### src/rtl/pc_sequencer_if.sv
// Bundle of the fetch handshake, datapath control inputs and status outputs of pc_sequencer.
// The master modport is the sequencer itself; the slave modport is the surrounding core.
interface pc_sequencer_if #(
    parameter int CNT_W = 32
);
    logic             stall;
    logic             fetch_ready;
    logic             instr_valid;
    logic             is_b_type;
    logic             is_jal;
    logic             is_jalr;
    logic             branch_taken;
    logic [31:0]      imm;
    logic [31:0]      rs1_data;
    logic [31:0]      pc;
    logic [31:0]      pc_plus4;
    logic             fetch_req;
    logic             flush;
    logic             misaligned_exc;
    logic [CNT_W-1:0] retire_cnt;
    logic [CNT_W-1:0] redirect_cnt;

    modport master (
        input  stall, fetch_ready, instr_valid, is_b_type, is_jal, is_jalr,
               branch_taken, imm, rs1_data,
        output pc, pc_plus4, fetch_req, flush, misaligned_exc,
               retire_cnt, redirect_cnt
    );

    modport slave (
        output stall, fetch_ready, instr_valid, is_b_type, is_jal, is_jalr,
               branch_taken, imm, rs1_data,
        input  pc, pc_plus4, fetch_req, flush, misaligned_exc,
               retire_cnt, redirect_cnt
    );
endinterface

### src/rtl/pc_sequencer.sv
// Multi-cycle PC controller: IDLE -> FETCH -> EXEC loop, next-PC selection,
// misaligned-target trap, redirect flush pulse and retire/redirect counters.
module pc_sequencer #(
    parameter logic [31:0] RESET_PC = 32'h0000_0000,
    parameter int          CNT_W    = 32
) (
    input  logic           clk,
    input  logic           rst_n,
    pc_sequencer_if.master bus
);
    typedef enum logic [1:0] {
        S_IDLE  = 2'd0,
        S_FETCH = 2'd1,
        S_EXEC  = 2'd2,
        S_TRAP  = 2'd3
    } state_t;

    state_t           state_q, state_d;
    logic [31:0]      pc_q, pc_d;
    logic             fetch_req_q, fetch_req_d;
    logic             flush_q, flush_d;
    logic             misaligned_q, misaligned_d;
    logic [CNT_W-1:0] retire_cnt_q, retire_cnt_d;
    logic [CNT_W-1:0] redirect_cnt_q, redirect_cnt_d;

    logic        accept;
    logic        redirect;
    logic        target_misaligned;
    logic [31:0] seq_target;
    logic [31:0] rel_target;
    logic [31:0] jalr_sum;
    logic [31:0] target;

    // Next-PC candidates; every add wraps modulo 2^32.
    always_comb begin
        seq_target = pc_q + 32'd4;
        rel_target = pc_q + bus.imm;
        jalr_sum   = bus.rs1_data + bus.imm;
        redirect   = bus.is_jalr | bus.is_jal | bus.branch_taken;
        if (bus.is_jalr) begin
            target = {jalr_sum[31:1], 1'b0};
        end else if (bus.is_jal || bus.branch_taken) begin
            target = rel_target;
        end else begin
            target = seq_target;
        end
        // Only bit 1 is checked: bit 0 is forced clear for JALR and even for JAL/branch immediates.
        target_misaligned = redirect & target[1];
        accept            = (state_q == S_EXEC) & ~bus.stall & bus.instr_valid;
    end

    // State register, together with the other architectural flops.
    always_ff @(posedge clk or negedge rst_n) begin
        if (!rst_n) begin
            state_q        <= S_IDLE;
            pc_q           <= RESET_PC;
            fetch_req_q    <= 1'b0;
            flush_q        <= 1'b0;
            misaligned_q   <= 1'b0;
            retire_cnt_q   <= '0;
            redirect_cnt_q <= '0;
        end else begin
            state_q        <= state_d;
            pc_q           <= pc_d;
            fetch_req_q    <= fetch_req_d;
            flush_q        <= flush_d;
            misaligned_q   <= misaligned_d;
            retire_cnt_q   <= retire_cnt_d;
            redirect_cnt_q <= redirect_cnt_d;
        end
    end

    // Next-state logic.
    always_comb begin
        state_d = state_q;
        unique case (state_q)
            S_IDLE:  state_d = S_FETCH;
            S_FETCH: if (bus.fetch_ready) state_d = S_EXEC;
            S_EXEC: begin
                if (accept) begin
                    state_d = target_misaligned ? S_TRAP : S_FETCH;
                end
            end
            S_TRAP:  state_d = S_TRAP;
            default: state_d = S_IDLE;
        endcase
    end

    // Output and datapath next values; outputs are registered, so they follow state_d.
    always_comb begin
        pc_d           = pc_q;
        retire_cnt_d   = retire_cnt_q;
        redirect_cnt_d = redirect_cnt_q;
        flush_d        = 1'b0;
        misaligned_d   = misaligned_q;
        fetch_req_d    = (state_d == S_FETCH);
        if (accept) begin
            if (target_misaligned) begin
                misaligned_d = 1'b1;
            end else begin
                pc_d         = target;
                retire_cnt_d = retire_cnt_q + 1'b1;
                if (redirect) begin
                    redirect_cnt_d = redirect_cnt_q + 1'b1;
                    flush_d        = 1'b1;
                end
            end
        end
    end

    assign bus.pc             = pc_q;
    assign bus.pc_plus4       = pc_q + 32'd4;
    assign bus.fetch_req      = fetch_req_q;
    assign bus.flush          = flush_q;
    assign bus.misaligned_exc = misaligned_q;
    assign bus.retire_cnt     = retire_cnt_q;
    assign bus.redirect_cnt   = redirect_cnt_q;
endmodule

### src/flat_wrapper.sv
// flat-port wrapper written by rule: the top's interface ports become plain ports
module pc_sequencer_flat 
#(
    parameter logic [31:0] RESET_PC = 32'h0000_0000,
    parameter int          CNT_W    = 32
)
  (clk, rst_n, bus_stall, bus_fetch_ready, bus_instr_valid, bus_is_b_type, bus_is_jal, bus_is_jalr, bus_branch_taken, bus_imm, bus_rs1_data, bus_pc, bus_pc_plus4, bus_fetch_req, bus_flush, bus_misaligned_exc, bus_retire_cnt, bus_redirect_cnt);
  pc_sequencer_if #(.CNT_W(CNT_W)) bus_i ();
  input  logic clk;
  input  logic rst_n;
  input wire logic [$bits(bus_i.stall)-1:0] bus_stall;
  input wire logic [$bits(bus_i.fetch_ready)-1:0] bus_fetch_ready;
  input wire logic [$bits(bus_i.instr_valid)-1:0] bus_instr_valid;
  input wire logic [$bits(bus_i.is_b_type)-1:0] bus_is_b_type;
  input wire logic [$bits(bus_i.is_jal)-1:0] bus_is_jal;
  input wire logic [$bits(bus_i.is_jalr)-1:0] bus_is_jalr;
  input wire logic [$bits(bus_i.branch_taken)-1:0] bus_branch_taken;
  input wire logic [$bits(bus_i.imm)-1:0] bus_imm;
  input wire logic [$bits(bus_i.rs1_data)-1:0] bus_rs1_data;
  output wire logic [$bits(bus_i.pc)-1:0] bus_pc;
  output wire logic [$bits(bus_i.pc_plus4)-1:0] bus_pc_plus4;
  output wire logic [$bits(bus_i.fetch_req)-1:0] bus_fetch_req;
  output wire logic [$bits(bus_i.flush)-1:0] bus_flush;
  output wire logic [$bits(bus_i.misaligned_exc)-1:0] bus_misaligned_exc;
  output wire logic [$bits(bus_i.retire_cnt)-1:0] bus_retire_cnt;
  output wire logic [$bits(bus_i.redirect_cnt)-1:0] bus_redirect_cnt;
  assign bus_i.stall = bus_stall;
  assign bus_i.fetch_ready = bus_fetch_ready;
  assign bus_i.instr_valid = bus_instr_valid;
  assign bus_i.is_b_type = bus_is_b_type;
  assign bus_i.is_jal = bus_is_jal;
  assign bus_i.is_jalr = bus_is_jalr;
  assign bus_i.branch_taken = bus_branch_taken;
  assign bus_i.imm = bus_imm;
  assign bus_i.rs1_data = bus_rs1_data;
  assign bus_pc = bus_i.pc;
  assign bus_pc_plus4 = bus_i.pc_plus4;
  assign bus_fetch_req = bus_i.fetch_req;
  assign bus_flush = bus_i.flush;
  assign bus_misaligned_exc = bus_i.misaligned_exc;
  assign bus_retire_cnt = bus_i.retire_cnt;
  assign bus_redirect_cnt = bus_i.redirect_cnt;
  pc_sequencer #(.RESET_PC(RESET_PC), .CNT_W(CNT_W)) u_core (.clk(clk), .rst_n(rst_n), .bus(bus_i));
endmodule
### config.mk
export PLATFORM = asap7
export DESIGN_NAME = pc_sequencer_flat
export DESIGN_NICKNAME = d
export VERILOG_FILES = /design/src/rtl/pc_sequencer_if.sv /design/src/rtl/pc_sequencer.sv /design/src/flat_wrapper.sv
export SDC_FILE = /design/constraint.sdc
export NUM_CORES = 1
export LEC_CHECK = 0
export ABC_AREA = 1
export BUFFER_PORTS_ARGS = -buffer_cell BUFx2_ASAP7_75t_R
export CAP_MARGIN = 10
export CORE_MARGIN = 1.5
export CORE_UTILIZATION = 59
export CORNER = BC
export CTS_CLUSTER_SIZE = 20
export DETAILED_ROUTE_END_ITERATION = 6
export PLACE_DENSITY = 0.83
export SLEW_MARGIN = 40
export SYNTH_ARGS = -nofsm -noshare
export SYNTH_HDL_FRONTEND = slang
export SYNTH_SLANG_ARGS = --single-unit
### constraint.sdc
# times in ps, capacitances in fF
create_clock -name clk -period 400 [get_ports clk]
set_clock_uncertainty 15 [all_clocks]
set_input_delay 80 -clock clk [delete_from_list [all_inputs] [get_ports clk]]
set_output_delay 80 -clock clk [all_outputs]
set_load 1 [all_outputs]
### asap7_excerpts/config.mk
# From asap7/config.mk (excerpt)
# A value set with ?= is a default, which the design's own settings replace.
export DONT_USE_CELLS          = *x1p*_ASAP7* *xp*_ASAP7*
export DONT_USE_CELLS          += SDF* ICG*
export IO_PLACER_H             ?= M4
export IO_PLACER_V             ?= M5
export MIN_ROUTING_LAYER       ?= M2
export MIN_CLK_ROUTING_LAYER   ?= M4
export MAX_ROUTING_LAYER       ?= M7
### asap7_excerpts/tech.lef
# From asap7/lef/asap7_tech_1x_201209.lef (excerpt)
LAYER M1
  TYPE ROUTING ;
  DIRECTION VERTICAL ;
  PITCH 0.036 ;
  WIDTH 0.018 ;
END M1
LAYER M2
  TYPE ROUTING ;
  DIRECTION HORIZONTAL ;
  WIDTH 0.018 ;
  PITCH 0.045 0.036 ;
END M2
LAYER M3
  TYPE ROUTING ;
  DIRECTION VERTICAL ;
  PITCH 0.036 ;
  WIDTH 0.018 ;
END M3
LAYER M4
  TYPE ROUTING ;
  DIRECTION HORIZONTAL ;
  PITCH 0.048 ;
  WIDTH 0.024 ;
END M4
LAYER M5
  TYPE ROUTING ;
  DIRECTION VERTICAL ;
  PITCH 0.048 ;
  WIDTH 0.024 ;
END M5
LAYER M6
  TYPE ROUTING ;
  DIRECTION HORIZONTAL ;
  PITCH 0.064 ;
  WIDTH 0.032 ;
END M6
LAYER M7
  TYPE ROUTING ;
  DIRECTION VERTICAL ;
  PITCH 0.064 ;
  WIDTH 0.032 ;
  TYPE ROUTING ;
  DIRECTION VERTICAL ;
END M7
# From asap7/lef/asap7sc7p5t_28_R_1x_220121a.lef (excerpt)
SITE asap7sc7p5t
  CLASS CORE ;
  SIZE 0.054 BY 0.270 ;
END asap7sc7p5t
### asap7_excerpts/setRC.tcl
# From asap7/setRC.tcl (excerpt)
# kohm/um and fF/um, for estimates until the routed wires are extracted.
set_layer_rc -layer M2 -resistance 4.62311E-02 -capacitance 1.84542E-01
set_layer_rc -layer M3 -resistance 3.63251E-02 -capacitance 1.53955E-01
set_layer_rc -layer M4 -resistance 2.03083E-02 -capacitance 1.89434E-01
set_layer_rc -layer M5 -resistance 1.93005E-02 -capacitance 1.71593E-01
set_layer_rc -layer M6 -resistance 1.18619E-02 -capacitance 1.76146E-01
set_layer_rc -layer M7 -resistance 1.25311E-02 -capacitance 1.47030E-01
set_wire_rc -signal -resistance 3.23151E-02 -capacitance 1.73323E-01
set_wire_rc -clock -resistance 5.13971E-02 -capacitance 1.44549E-01
### asap7_excerpts/cells.lib
/* An excerpt, not the whole library; the values are those that the flow read. It holds, for a
   selection of cell families, the type with the most instances after synthesis of run 1. It also
   covers part of the worst setup path after layout of run 1. Delay tables are given for some arcs
   of that path. Further tables are examples, with their first few index points only. Units and
   nominal conditions, the same in each file, are given once. Other cells, attributes and tables are
   omitted. */
/* asap7/lib/NLDM/asap7sc7p5t_INVBUF_RVT_FF_nldm_220122.lib.gz */
library (asap7sc7p5t_INVBUF_RVT_FF_nldm_211120) {
  delay_model : table_lookup;
  capacitive_load_unit (1,ff);
  leakage_power_unit : "1pW";
  time_unit : "1ps";
  voltage_unit : "1V";
  input_threshold_pct_fall : 50;
  input_threshold_pct_rise : 50;
  nom_temperature : 0;
  nom_voltage : 0.77;
  output_threshold_pct_fall : 50;
  output_threshold_pct_rise : 50;
  slew_lower_threshold_pct_fall : 10;
  slew_lower_threshold_pct_rise : 10;
  slew_upper_threshold_pct_fall : 90;
  slew_upper_threshold_pct_rise : 90;
  operating_conditions (PVT_0P77V_0C) {
    process : 1;
    temperature : 0;
    voltage : 0.77;
  }
  lu_table_template (delay_template_7x7_x1) {
    variable_1 : input_net_transition;
    variable_2 : total_output_net_capacitance;
  }
  cell (BUFx2_ASAP7_75t_R) {
    area : 0.0729;
    pin (Y) {
      direction : output;
      function : "A";
      max_capacitance : 92.16;
      timing () {
        related_pin : "A";
        timing_sense : positive_unate;
        timing_type : combinational;
        cell_fall (delay_template_7x7_x1) {
          index_1 ("5, 10, 20, 40, 80, 160, 320");
          index_2 ("1.44, 2.88, 5.76, 11.52, 23.04, 46.08, 92.16");
          values ( \
            "13.3951, 15.6055, 19.421, 26.363, 39.8217, 66.6058, 120.096", \
            "15.033, 17.2451, 21.0313, 27.9712, 41.4448, 68.2199, 121.71", \
            "18.1586, 20.3794, 24.1683, 31.066, 44.5322, 71.325, 124.821", \
            "22.9131, 25.2633, 29.1814, 36.1697, 49.6531, 76.4239, 129.922", \
            "29.5341, 32.0679, 36.0939, 43.2757, 56.7233, 83.4518, 136.725", \
            "38.7051, 41.5085, 45.8997, 53.2235, 66.7106, 93.3994, 146.873", \
            "51.8613, 55.0698, 59.9474, 67.7138, 81.4166, 108.192, 161.789" \
          );
        }
      }
    }
    pin (A) {
      direction : input;
      capacitance : 0.577042;
    }
  }
  cell (INVx1_ASAP7_75t_R) {
    area : 0.04374;
    leakage_power () {
      value : 32.6162;
    }
    pin (Y) {
      direction : output;
      function : "!A";
      max_capacitance : 46.08;
    }
    pin (A) {
      direction : input;
      capacitance : 0.683716;
    }
  }
}
/* asap7/lib/NLDM/asap7sc7p5t_SIMPLE_RVT_FF_nldm_211120.lib.gz */
library (asap7sc7p5t_SIMPLE_RVT_FF_nldm_250407) {
  lu_table_template (delay_template_7x7) {
    variable_1 : input_net_transition;
    variable_2 : total_output_net_capacitance;
  }
  power_lut_template (power_template_7x7) {
    variable_1 : input_transition_time;
    variable_2 : total_output_net_capacitance;
  }
  cell (NAND2x1_ASAP7_75t_R) {
    area : 0.08748;
    cell_leakage_power : 73.0228;
    leakage_power () {
      value : 73.0228;
    }
    pin (Y) {
      direction : output;
      function : "(!A) + (!B)";
      max_capacitance : 46.08;
    }
    pin (A) {
      direction : input;
      capacitance : 1.07898;
    }
    pin (B) {
      direction : input;
      capacitance : 1.08055;
    }
  }
  cell (NAND3x2_ASAP7_75t_R) {
    area : 0.2916;
    pin (Y) {
      direction : output;
      function : "(!A) + (!B) + (!C)";
      max_capacitance : 92.16;
      timing () {
        related_pin : "C";
        timing_sense : negative_unate;
        timing_type : combinational;
        cell_rise (delay_template_7x7) {
          index_1 ("5, 10, 20, 40, 80, 160, 320");
          index_2 ("1.44, 2.88, 5.76, 11.52, 23.04, 46.08, 92.16");
          values ( \
            "11.0168, 13.1208, 17.181, 25.0695, 40.6003, 71.4848, 133.091", \
            "12.6401, 14.7646, 18.8369, 26.7509, 42.2988, 73.1862, 134.822", \
            "16.028, 18.1761, 22.2731, 30.2018, 45.773, 76.6707, 138.349", \
            "21.4927, 24.2158, 28.9988, 37.2159, 52.8142, 83.7323, 145.382", \
            "29.5332, 33.115, 39.2086, 49.7299, 66.9229, 97.8938, 159.523", \
            "42.0154, 46.4477, 54.2482, 68.0439, 90.321, 126.134, 188.074", \
            "61.843, 67.5094, 77.646, 95.2801, 124.27, 171.071, 243.966" \
          );
        }
      }
    }
    pin (A) {
      direction : input;
      capacitance : 2.8911;
    }
    pin (B) {
      direction : input;
      capacitance : 2.82094;
    }
    pin (C) {
      direction : input;
      capacitance : 2.6173;
    }
  }
  cell (NOR2x1_ASAP7_75t_R) {
    area : 0.08748;
    cell_leakage_power : 45.8729;
    leakage_power () {
      value : 45.8729;
    }
    pin (Y) {
      direction : output;
      function : "(!A * !B)";
      max_capacitance : 46.08;
      internal_power () {
        related_pin : "B";
        rise_power (power_template_7x7) {
          index_1 ("5, 10");
          index_2 ("0.72, 1.44, 2.88");
          values ( \
            "0.582777, 0.596245, 0.607077", \
            "0.567803, 0.578972, 0.593691" \
          );
        }
      }
    }
    pin (A) {
      direction : input;
      capacitance : 1.08944;
    }
    pin (B) {
      direction : input;
      capacitance : 1.10419;
    }
  }
  cell (NOR2x2_ASAP7_75t_R) {
    area : 0.1458;
    pin (Y) {
      direction : output;
      function : "(!A * !B)";
      max_capacitance : 92.16;
      timing () {
        related_pin : "A";
        timing_sense : negative_unate;
        timing_type : combinational;
        cell_fall (delay_template_7x7) {
          index_1 ("5, 10, 20, 40, 80, 160, 320");
          index_2 ("1.44, 2.88, 5.76, 11.52, 23.04, 46.08, 92.16");
          values ( \
            "6.93264, 8.73211, 12.1946, 18.9811, 32.4361, 59.2911, 112.931", \
            "8.44666, 10.2645, 13.7471, 20.5541, 34.041, 60.8854, 114.546", \
            "10.7156, 13.02, 16.8879, 23.7455, 37.2477, 64.1424, 117.774", \
            "13.7775, 16.8085, 21.8272, 29.9906, 43.7167, 70.5953, 124.258", \
            "17.9366, 21.8517, 28.4557, 39.1611, 55.9979, 83.5882, 137.283", \
            "23.6692, 28.6913, 37.2894, 51.4539, 73.5418, 107.884, 163.325", \
            "31.7071, 38.2692, 49.5177, 67.7089, 96.9505, 142.348, 211.687" \
          );
        }
      }
    }
    pin (A) {
      direction : input;
      capacitance : 2.10831;
    }
    pin (B) {
      direction : input;
      capacitance : 2.22658;
    }
  }
}
* Word level (Yosys, flattened, before mapping)
Index checks and enable logic that the tools add are counted.
Word-level totals: flip-flop bits (word level) 101, output and inout bits 131
Cells by class: add/subtract/negate cells 5, equality and inequality tests 4, muxes and demuxes 9, bitwise operators 7, reduce and logical (&&, ||, !) cells 5
Operators with widths (count):
- $add A32 B1 Y32 const B | 2
- $add A32 B32 Y32 | 2
- $mux W32 | 2
- $add A32 B3 Y32 const B | 1
- $pmux W2 S4 | 1
- $mux W2 | 3
- $eq A2 B1 Y1 const B | 2
- $eq A2 B2 Y1 const B | 2
- $reduce_and A2 Y1 | 2
- $and A1 B1 Y1 | 3
- $mux W1 | 3
- $reduce_and A3 Y1 | 1
- $logic_not A2 Y1 | 1
- $not A1 Y1 | 2
- $or A1 B1 Y1 | 2
- $logic_or A1 B1 Y1 | 1

* Logic depth before layout (Yosys ltp)
Gate-level depths: netlist of run 1.
depth after elaboration 8, gate-level depth with buffers 15, gate-level depth less buffers 14

* Worst setup path before layout of run 1
OpenSTA, ideal clock, no wires.
path type input -> register, start in bus_imm[0], end reg u_core.redirect_cnt_q[28] (netlist: u_core.bus.redirect_cnt[28]), setup time 14.7 ps, arrival time 293.1 ps, data required time 370.3 ps, path slack 77.2 ps, stages 12, path buffers 2, cell sequence NAND2x1 INVx1 FAx1 OR2x2 OA21x2 BUFx3 AND3x1 AND3x1 BUFx2 AND3x1 NAND3x1 XOR2x2
On the way: cells in the longest elaborated chain, start to end 6, elaborated cells on any way between the ends 7
Ends and longest elaborated chain:
- start: declaration | line flat_wrapper.sv:18 | input wire logic [$bits(bus_i.imm)-1:0] bus_imm;
- $add A32 B32 Y32 | line pc_sequencer.sv:37 | rel_target = pc_q + bus.imm;
- $mux W32 | line pc_sequencer.sv:42 | end else if (bus.is_jal || bus.branch_taken) begin
- $mux W32 * | line pc_sequencer.sv:40 | if (bus.is_jalr) begin
- $and A1 B1 Y1 * | line pc_sequencer.sv:48 | target_misaligned = redirect & target[1];
- $not A1 Y1 (no line) *
- $reduce_and A3 Y1 (no line) *
- end signal: assignment | line pc_sequencer.sv:69 | redirect_cnt_q <= redirect_cnt_d;
- end: declaration | line pc_sequencer.sv:24 | logic [CNT_W-1:0] redirect_cnt_q, redirect_cnt_d;
Every way passes the cells marked *; elsewhere a longest branch is shown, timed or not. A chain may end at the register's enable or synchronous reset.

* Worst setup path in the final report of run 1
start reg u_core.pc_q[2] (netlist: u_core.bus.pc[2]), end out bus_pc_plus4[25]
On the way: cells in the longest elaborated chain, start to end 1
Ends and longest elaborated chain:
- start: declaration | line pc_sequencer.sv:19 | logic [31:0] pc_q, pc_d;
- start signal: assignment | line pc_sequencer.sv:64 | pc_q <= pc_d;
- $add A32 B3 Y32 | line pc_sequencer.sv:112 | assign bus.pc_plus4 = pc_q + 32'd4;
- end: declaration | line flat_wrapper.sv:21 | output wire logic [$bits(bus_i.pc_plus4)-1:0] bus_pc_plus4;
Every way passes these cells.

* The excerpt's cells in the synthesized netlist of run 1
Instances and area:
- INVx1 | count 244, total area 10.673 µm²
- NOR2x1 | count 170, total area 14.872 µm²
- NAND2x1 | count 143, total area 12.510 µm²
- BUFx2 | count 24, total area 1.750 µm²
- NOR2x2 | count 5, total area 0.729 µm²
- NAND3x2 | count 1, total area 0.292 µm²
- other types (33) | count 898, total area 131.876 µm²
- all cells | count 1485, total area 172.700 µm²

* Worst setup path after layout of run 1, arc by arc
Loads are pin plus wire capacitance. Wire resistance can move a delay away from a plain table lookup.
Start of the path: path type register -> output, clock arrival at the launching flip-flop 51.8 ps
Arc by arc:
- DFFASRHQNx1 | arc CLK -> QN, edge in and out rise -> rise, input wire delay 0.0 ps, input transition 25.7 ps, fanout 2, output load 2.93 fF, cell delay 51.7 ps, arrival at the output 103.6 ps
- NOR2x2 | arc A -> Y, edge in and out rise -> fall, input wire delay 0.2 ps, input transition 28.0 ps, fanout 3, output load 4.55 fF, cell delay 16.8 ps, arrival at the output 120.6 ps
- NAND2x2 | arc B -> Y, edge in and out fall -> rise, input wire delay 0.6 ps, input transition 20.4 ps, fanout 4, output load 5.28 fF, cell delay 16.6 ps, arrival at the output 137.8 ps
- NOR2x2 | arc A -> Y, edge in and out rise -> fall, input wire delay 0.5 ps, input transition 22.4 ps, fanout 3, output load 5.27 fF, cell delay 16.4 ps, arrival at the output 154.7 ps
- NAND3x2 | arc C -> Y, edge in and out fall -> rise, input wire delay 1.1 ps, input transition 21.0 ps, fanout 2, output load 3.61 fF, cell delay 19.5 ps, arrival at the output 175.3 ps
- NOR2x2 | arc B -> Y, edge in and out rise -> fall, input wire delay 0.4 ps, input transition 25.3 ps, fanout 5, output load 6.45 fF, cell delay 17.4 ps, arrival at the output 193.0 ps
- NAND2x2 | arc B -> Y, edge in and out fall -> rise, input wire delay 1.1 ps, input transition 26.3 ps, fanout 2, output load 3.60 fF, cell delay 15.4 ps, arrival at the output 209.5 ps
- NOR2x2 | arc B -> Y, edge in and out rise -> fall, input wire delay 0.4 ps, input transition 18.3 ps, fanout 6, output load 9.44 fF, cell delay 18.6 ps, arrival at the output 228.4 ps
- NAND2x1 | arc B -> Y, edge in and out fall -> rise, input wire delay 2.2 ps, input transition 31.4 ps, fanout 1, output load 1.01 fF, cell delay 13.2 ps, arrival at the output 243.8 ps
- XOR2x2 | arc A -> Y, edge in and out rise -> rise, input wire delay 0.1 ps, input transition 16.1 ps, fanout 2, output load 1.95 fF, cell delay 27.4 ps, arrival at the output 271.3 ps
- INVx1 | arc A -> Y, edge in and out rise -> fall, input wire delay 0.1 ps, input transition 11.0 ps, fanout 1, output load 0.60 fF, cell delay 5.7 ps, arrival at the output 277.2 ps
- BUFx2 | arc A -> Y, edge in and out fall -> fall, input wire delay 0.0 ps, input transition 6.1 ps, fanout 1, output load 1.19 fF, cell delay 13.3 ps, arrival at the output 290.5 ps
End of the path: arrival time 290.6 ps, data required time 305.0 ps, path slack 14.4 ps

==> results of run 1 <==
## worst min path at each step
| stage | end | start | depth (start not counted) | slack [ps] |
|---|---|---|---|---|
| floorplan | u_core.state_q[0] | u_core.state_q[0] | 1 | 24 |
| global placement | u_core.state_q[0] | u_core.state_q[0] | 1 | 25 |
| detailed placement | u_core.state_q[0] | u_core.state_q[0] | 1 | 26 |
| CTS | u_core.state_q[0] | u_core.state_q[1] | 1 | 26 |
| global route | u_core.state_q[0] | u_core.state_q[1] | 1 | 28 |
| finish | u_core.state_q[0] | u_core.state_q[1] | 1 | 27 |
## sequential cells by signal, indices dropped and copies added (netlist names)
register and flops:
u_core.bus.pc 32, u_core.bus.redirect_cnt 32, u_core.bus.retire_cnt 32, u_core.state_q 2
u_core.bus.fetch_req 1, u_core.bus.flush 1, u_core.bus.misaligned_exc 1
## Yosys cell counts, drive strengths merged
cell       number  area, sq um
OR2             9        0.787
OR3             5        0.437
XNOR2          39         6.25
AOI221          4        0.816
TIEHI           1       0.0437
AO221           2        0.292
MAJ            10         1.31
AOI22           8         1.17
AND3           50         4.37
AND5            3        0.350
DFFASRHQN     101         38.3
AOI21         137         16.0
OA211           2        0.233
XOR2          118         19.0
AND2          100         8.75
FA              2        0.408
NOR2          175         15.6
OA21           35         3.57
AO21           97         8.49
OAI21         107         12.5
AND4           12         1.22
NAND3          18         3.02
OR5             2        0.233
OR4            10         1.02
NAND2         146         12.9
OA22            3        0.437
BUF            32         2.74
NOR3            9         1.57
INV           248         10.9
## cell type report
class | count | area, sq um | share of cell area, %
clock inverters | 6 | 1.09 | 0.556
tie cells | 101 | 4.42 | 2.25
multi-input cells | 1103 | 121 | 61.4
flip-flops and latches | 101 | 38.3 | 19.5
repair buffers | 223 | 16.7 | 8.48
inverters | 248 | 10.9 | 5.55
well taps | 124 | 3.62 | 1.84
clock buffers | 9 | 0.919 | 0.467
## cell families after synthesis
logic type,Yosys count,synth area share [%]
and+or+nand+nor,539,29.1
AOI/OAI and AO/OA,395,25.2
buffers and inverters,280,7.91
xor gates and xnor gates,157,14.6
DFF,101,22.2
adders and majority gates,12,0.996
other,1,0.0253
## per-stage QoR
step           hold slack, ps  instance area, sq um  cells  setup TNS, ps  total power [uW]
2_1_floorplan            24.1                   177   1585              0               530
3_3_place_gp             25.4                   194   1893              0               587
3_5_place_dp             26.0                   194   1893              0               590
4_1_cts                  26.3                   197   1915              0               805
5_1_grt                  28.2                   197   1915         -0.287               830
6_report                 27.0                   197   1915              0               806
## routing by layer
metal  share of wire [%]  routed length [um]
M7                     0                   0
M6                     0                   0
M5                   2.5                 101
M4                    12                 495
M3                    49                2000
M2                    37                1500
## power groups by stage
| stage | clock [uW] | combinational [uW] | sequential (uW) |
|---|---|---|---|
| 3_3_place_gp | 0 | 329 | 259 |
| 5_1_grt | 233 | 348 | 250 |
| 4_1_cts | 223 | 332 | 250 |
| 2_1_floorplan | 0 | 272 | 259 |
| 6_report | 221 | 334 | 250 |
| 3_5_place_dp | 0 | 331 | 259 |
## critical path, stage by stage (launching register included)
cell and delay, ps:
DFFASRHQNx1 52, NOR2x2 17, NAND2x2 17, NOR2x2 16, NAND3x2 19, NOR2x2 17
NAND2x2 15, NOR2x2 19, NAND2x1 13, XOR2x2 27, INVx1 6, BUFx2 13
## repair_timing
| item | CTS | global route |
|---|---|---|
| setup buffers | 7 | 0 |
| setup endpoints to repair | 4 | 2 |
| gates resized for setup | 0 | 1 |
| pin swaps | 1 | 0 |
==> impl_metrics.py, run 1 <==
metrics = {
    "cells_and_area": {
        "layout_common_cells": "244 x INVx1, 202 x BUFx2, 170 x NOR2x1, 142 x NAND2x1, 137 x AOI21x1",
        "final_common_cell": "INVx1",
        "utilization_pct": 68.9,
        "fillCellCount": 1605,
        "nNetsFinal": 1862,
        "drive_above_1_share_pct": 31.7,
        "area_growth_pct": 13.9,
        "antenna_cells": 0,
    },
    "die": {
        "die_y_um": 20.1,
        "die_w_um": 20.1,
        "start_util_pct": 60.5,
        "ios": 204,
        "core_area_sq_um": 286,
        "num_rows": 62,
        "die_area_sq_um": 404,
    },
    "timing": {
        "finalHoldViolCount": 0,
        "setup_ws_ps": 14.4,
        "post-route-period-util_pct": 96.4,
        "maxSlewViolCount": 0,
        "maxSlewHeadroom_pct": 47.0,
        "setup_viol": 0,
        "fmax_mhz": 2590,
        "rsz0062_at_grt": "true",
        "period_minus_slack_ps": 386,
        "worstMarginPinSlew_ps": 169,
    },
    "worst_setup_path": {
        "worstSetupEndpointType": "output port",
        "cp-startpoint": "u_core.bus.pc[2]",
        "criticalPathCategory": "reg -> out",
        "worstSetupStartpointType": "flip-flop",
        "r2r_start": "u_core.bus.pc[0]",
        "endpoint": "bus_pc_plus4[25]",
        "cp.arrival_ps": 291,
        "rr_endpoint": "u_core.bus.redirect_cnt[29]",
        "cp.required_ps": 305,
        "cp_max_fo": 6,
        "reg2reg_setup_slack_ps": 56,
        "worst_r2r_path_depth": 8,
    },
    "clocking": {
        "postCtsHoldBufs": 0,
        "cts_root_buffer": "BUFx4",
        "cts_max_path_buffers": 2,
        "clk_latency_ps": 53,
        "cts_tree": "done",
        "clock_sinks": 101,
        "numCtsBuffers": 9,
        "clk_pin_slew_ps": 26,
        "cts_max_level": 3,
    },
    "global_routing": {
        "overflow": 0,
        "grt_max_degree": 44,
        "grt_util_m2_pct": 28.5,
        "grtUsagem3_pct": 24.8,
        "grt_pass1_wl_um": 6380,
        "grt_usage_pct": 12.1,
        "grtUsagem4_pct": 3.30,
        "top_usage_layer": "M2",
        "grt_pass1_vias": 12400,
    },
    "detailed_routing": {
        "vias": 13700,
        "viasPerCell": 7.16,
        "avgRoutedWirePerCell_um": 2.14,
        "drt_wl_total_um": 4100,
        "drc": 0,
        "drt_first_pass_iters": 4,
        "postRouteAntennaNets": 0,
        "initialDrtViolationCount": 293,
    },
    "synth": {
        "yosysSeqAreaShare_pct": 22.2,
        "synthDistinctLibCells": 39,
        "ys_ff_latch": 101,
        "avgSynthCellArea_sq_um": 0.116,
        "ys_warn_count": 1,
        "synthCells": 1485,
        "synth_area_sq_um": 173,
    },
    "pwr": {
        "clock_power_share_pct": 27.4,
        "pwr-share-seq_pct": 31.1,
        "combPwrFrac_pct": 41.5,
        "p_leak_uw": 0.125,
        "peakVddDrop_mv": 2.65,
        "power.switching_uw": 355,
        "power.density_mw_per_mm2": 4100,
        "sw_frac_of_total_pct": 44.1,
        "p_int_uw": 451,
    },
    "place": {
        "dp_hpwl_um": 3460,
        "post-place-ws_ps": 35.9,
        "io_buffers": 202,
        "gp_congestion": 0.616,
    },
    "outcome": {
        "status": "finished clean",
    },
    "worst_hold_path": {
        "hold_class": "reg -> reg",
    },
    "run": {
        "cap_violations": 0,
    },
}
No activity file was read; power rests on OpenSTA's default activity.
==> run 2: changes to the inputs <==
CORE_MARGIN = 0.75   (was 1.5)
SETUP_SLACK_MARGIN = 40.0   (was default)
==> impl_metrics.py, run 2 (synthesized netlist as in run 1, its figures left out) <==
metrics = {
    "detailed_routing": {
        "wl_m2_um": 1460,
        "postRouteAntennaNets": 0,
        "vias": 14000,
        "wl_m3_um": 1970,
        "drt_first_pass_iters": 4,
        "initialDrtViolationCount": 233,
        "avgRoutedWirePerCell_um": 2.06,
        "drt_wl_total_um": 4020,
        "viasPerCell": 7.19,
        "dr_wl_m4_um": 473,
        "drc": 0,
    },
    "timing": {
        "finalHoldViolCount": 0,
        "maxSlewHeadroom_pct": 47.0,
        "fmax_mhz": 2690,
        "period_minus_slack_ps": 372,
        "worstMarginPinSlew_ps": 169,
        "setup_viol": 0,
        "rsz0062_at_grt": "true",
        "tns_ps": 0,
        "maxSlewViolCount": 0,
        "post-route-period-util_pct": 93.0,
    },
    "pwr": {
        "p_leak_uw": 0.130,
        "finalPower_uw": 808,
        "power.density_mw_per_mm2": 4040,
        "peakVddDrop_mv": 1.83,
    },
    "worst_setup_path": {
        "worst_r2r_path_depth": 10,
        "rr_endpoint": "u_core.bus.pc[14]",
        "worst_path_dominant_cell_family": "simple AND/OR/NAND/NOR gates",
        "cp_max_fo": 4,
        "cp.arrival_ps": 277,
        "worst-path-buf-inv": 3,
        "r2r_start": "u_core.bus.pc[0]",
        "crit_chain": "NOR2x2 -> NAND2x2 -> NOR2x2 -> NAND3x2 -> BUFx6f -> NOR3x2 -> NAND3x1 -> XOR2x2 -> INVx1 -> BUFx3",
        "cpMostUsedCell": "NOR2x2",
        "critPathMaxStageDelay_ps": 54,
        "worstSetupStartpointType": "flip-flop",
        "criticalPathCategory": "reg -> out",
        "worstSetupEndpointType": "output port",
        "slowest_stage": "DFFASRHQNx1",
        "reg2reg_setup_slack_ps": 58,
        "cp.required_ps": 305,
    },
    "run": {
        "cap_violations": 0,
    },
    "clocking": {
        "clk_latency_ps": 54,
        "postCtsHoldBufs": 0,
        "clock_sinks": 101,
        "cts_tree": "done",
        "numCtsBuffers": 9,
        "cts_max_level": 3,
        "cts_max_path_buffers": 2,
        "clk_pin_slew_ps": 29,
        "cts_root_buffer": "BUFx4",
    },
    "die": {
        "die_y_um": 18.6,
        "die_area_sq_um": 346,
        "ios": 204,
        "die_w_um": 18.6,
        "core_area_sq_um": 290,
        "num_rows": 63,
        "start_util_pct": 59.5,
    },
    "cells_and_area": {
        "final_common_cell": "INVx1",
        "drive_above_1_share_pct": 33.1,
        "nNetsFinal": 1891,
        "instances_no_fill": 1946,
        "stdcell_area_sq_um": 200,
        "antenna_cells": 0,
        "area_growth_pct": 15.9,
        "layout_common_cells": "242 x INVx1, 189 x BUFx2, 169 x NOR2x1, 139 x NAND2x1, 137 x AOI21x1",
        "fillCellCount": 1624,
    },
    "worst_hold_path": {
        "hold_class": "in -> async",
    },
    "global_routing": {
        "grt_pass1_vias": 12500,
        "grt_pass1_wl_um": 6210,
        "grt_usage_pct": 14.0,
        "overflow": 0,
        "grt_max_degree": 79,
    },
    "place": {
        "dp_hpwl_um": 3320,
        "place_area_sq_um": 194,
        "io_buffers": 202,
        "gp_congestion": 0.638,
        "placed_cells": 1893,
    },
    "outcome": {
        "status": "finished clean",
    },
}
[run 2: cell count changes in the layout (fill, tap and decap cells not counted), sizes merged]
cell / before / now
BUF: 232 / 261
[run 2: worst max path at each step]
stage / startpoint / to / slack (ps) / depth (start not counted)
global placement: bus_imm[0] / u_core.bus.pc[14] / 27 / 10
CTS: u_core.bus.pc[2] / bus_pc_plus4[24] / 28 / 11
detailed placement: bus_imm[0] / u_core.bus.pc[14] / 25 / 10
finish: u_core.bus.pc[3] / bus_pc_plus4[28] / 28 / 10
floorplan: bus_imm[0] / u_core.bus.redirect_cnt[28] / 77 / 12
global route: u_core.bus.pc[2] / bus_pc_plus4[28] / 20 / 10
[run 2: routing by layer]
layer  track usage [%]  vias up
M7                   0        -
M6                   0        0
M5                2.42        2
M4                3.58      157
M3                28.8      981
M2                33.4     7554
M1                   -     5298
[run 2: through the flow]
stage | util (%) | hold slack [ps] | worst slack, ps
after detailed placement | 66.8 | 26.4 | 25.2
after global routing | 68.9 | 19.0 | 20.4
final | 68.9 | 20.1 | 28.0
after floorplan | - | 24.1 | 77.2
after CTS | 68.3 | 20.5 | 28.5
after global placement | 66.8 | 25.4 | 26.9
[run 2: power by group]
| group | internal [uW] | switching [uW] |
|---|---|---|
| combinational | 132 | 204 |
| clock | 69.0 | 153 |
| sequential | 250 | 0 |
[run 2: area by class of cell]
class                           count  area (sq um)  share of cell area [%]
Multi-Input combinational cell   1103           121                    60.5
Timing Repair Buffer              252          19.7                    9.84
Clock buffer                        9         0.919                   0.459
Tap cell                          126          3.67                    1.84
Inverter                          248          10.9                    5.47
Sequential cell                   101          38.3                    19.1
Clock inverter                      6          1.09                   0.546
Tie cell                          101          4.42                    2.21
[run 2: timing repair]
item	4_1_cts	5_1_grt
resized for setup	12	13
pin swaps	11	20
setup endpoints to repair	17	17
setup buffers	23	15
==> run 3: changes to the inputs <==
CORE_UTILIZATION = 54   (was 59)
PLACE_DENSITY = 0.81   (was 0.83)
clock period = 320 ps   (was 400 ps; I/O delays follow)
==> impl_metrics.py, run 3 (synthesized netlist as in run 1, its figures left out) <==
metrics = {
    "cells_and_area": {
        "layout_common_cells": "235 x INVx1, 187 x BUFx2, 168 x NOR2x1, 137 x AOI21x1, 129 x NAND2x1",
        "drive_above_1_share_pct": 36.2,
        "final_common_cell": "INVx1",
        "area_growth_pct": 20.0,
        "stdcell_area_sq_um": 207,
        "fillCellCount": 1713,
        "seqCellArea_sq_um": 38.3,
        "multi_input_area_sq_um": 123,
        "antenna_cells": 0,
        "nNetsFinal": 1936,
    },
    "detailed_routing": {
        "drt_first_pass_iters": 4,
        "avgRoutedWirePerCell_um": 2.04,
        "viasPerCell": 7.02,
        "drc": 0,
        "vias": 14000,
        "initialDrtViolationCount": 197,
        "postRouteAntennaNets": 0,
        "drt_wl_total_um": 4070,
    },
    "worst_setup_path": {
        "worst_r2r_path_depth": 9,
        "cp-startpoint": "u_core.bus.pc[2]",
        "slowest_stage": "DFFASRHQNx1",
        "cp.arrival_ps": 270,
        "worst-path-buf-inv": 4,
        "cp_max_fo": 4,
        "worstSetupStartpointType": "flip-flop",
        "r2r_start": "u_core.bus.pc[0]",
        "crit_cells": 11,
        "rr_endpoint": "u_core.bus.retire_cnt[20]",
        "crit_chain": "NOR2x2 -> NAND2x2 -> NOR2x2 -> NAND3x2 -> BUFx6f -> NOR3x2 -> BUFx3 -> NAND3x1 -> XOR2x2 -> INVx1 -> BUFx3",
        "criticalPathCategory": "reg -> out",
        "worstSetupEndpointType": "output port",
        "critPathMaxStageDelay_ps": 53,
        "cp.required_ps": 241,
        "worst_path_dominant_cell_family": "simple AND/OR/NAND/NOR gates",
        "endpoint": "bus_pc_plus4[26]",
        "reg2reg_setup_slack_ps": 41,
    },
    "timing": {
        "setup_ws_ps": -28.6,
        "period_minus_slack_ps": 349,
        "maxSlewViolCount": 0,
        "rsz0062_at_grt": "true",
        "finalHoldViolCount": 0,
        "tns_ps": -341,
        "fmax_mhz": 2870,
        "worstMarginPinSlew_ps": 112,
        "setup_viol": 17,
        "post-route-period-util_pct": 109,
        "hold_slack_ps": 12.9,
        "maxSlewHeadroom_pct": 65.0,
    },
    "die": {
        "die_w_um": 19.4,
        "num_rows": 66,
        "core_area_sq_um": 319,
        "ios": 204,
        "die_area_sq_um": 376,
        "start_util_pct": 54.2,
        "die_y_um": 19.4,
    },
    "place": {
        "gp_congestion": 0.607,
        "dp_hpwl_um": 3360,
        "place_area_sq_um": 197,
        "io_buffers": 202,
        "post-place-ws_ps": 2.73,
    },
    "global_routing": {
        "overflow": 0,
        "grt_pass1_wl_um": 6350,
        "grt_util_m2_pct": 29.9,
        "grt_pass1_vias": 12900,
        "grtUsagem3_pct": 27.7,
        "grt_max_degree": 55,
        "grt_usage_pct": 12.9,
        "grtUsagem4_pct": 2.77,
        "top_usage_layer": "M2",
    },
    "clocking": {
        "numCtsBuffers": 9,
        "clk_pin_slew_ps": 29,
        "clk_latency_ps": 54,
        "cts_max_level": 3,
        "cts_root_buffer": "BUFx4",
        "cts_tree": "done",
        "cts_max_path_buffers": 2,
        "clock_sinks": 101,
    },
    "outcome": {
        "violations": "setup timing",
        "status": "complete, but fails checks",
    },
    "run": {
        "cap_violations": 0,
    },
    "worst_hold_path": {
        "hold_class": "in -> async",
    },
    "pwr": {
        "peakVddDrop_mv": 2.98,
        "power.density_mw_per_mm2": 5000,
        "p_leak_uw": 0.138,
    },
}
[run 3: cell count changes in the layout (fill, tap and decap cells not counted), moves of 3 or more]
cell	change
BUFx12f	+3
NAND2x1	-10
AND3x1	-7
INVx1	-7
AND2x4	+5
BUFx3	+43
AND3x4	+6
NAND2x2	+10
INVx2	+6
AND2x2	-5
[run 3: final cells by class]
cell class,instances,share of cell area [%]
multi-input combinational,1103,59.3
sequential,101,18.5
timing repair buffer,297,11.7
inverter,248,5.35
tie,101,2.13
tap,132,1.86
clock inverter,7,0.809
clock buffer,9,0.443
[run 3: worst min-delay path by stage]
stage                                 start  depth (start not counted)                   endpoint  slack [ps]
after floorplan           u_core.state_q[0]                          1          u_core.state_q[0]          24
after global placement    u_core.state_q[0]                          1          u_core.state_q[0]          25
after detailed placement  u_core.state_q[0]                          1          u_core.state_q[0]          26
after CTS                             rst_n                          1  u_core.bus.retire_cnt[21]           1
after global routing                  rst_n                          2  u_core.bus.retire_cnt[21]          11
final                                 rst_n                          2  u_core.bus.retire_cnt[21]          13
[run 3: stage by stage]
step / power, uW / std cells / utilization, %
finish: 1040 / 1998 / 65.1
global route: 1070 / 1998 / 65.1
CTS: 1030 / 1965 / 63.8
detailed placement: 739 / 1923 / 61.9
global placement: 736 / 1923 / 61.9
floorplan: 664 / 1585 / -
[run 3: routing by layer]
metal | share of wire, % | wire (um)
M6 | 0 | 0
M7 | 0.098 | 4
M2 | 36 | 1470
M4 | 11 | 454
M3 | 51 | 2070
M5 | 2.0 | 82
[run 3: what timing repair did]
item | 4_1_cts | 5_1_grt
hold buffers | 0 | 1
gates resized for setup | 26 | 30
endpoints found under the hold margin | 0 | 2
pin swaps | 32 | 33
setup endpoints to repair | 65 | 58
setup buffers | 26 | 31
cloned | 0 | 1
[run 3: power by group]
group | internal, uW | switching [uW] | leakage (uW) | total, uW
clock | 93.0 | 205 | 0.00141 | 298
combinational | 169 | 256 | 0.125 | 426
sequential | 313 | 0 | 0.0113 | 313
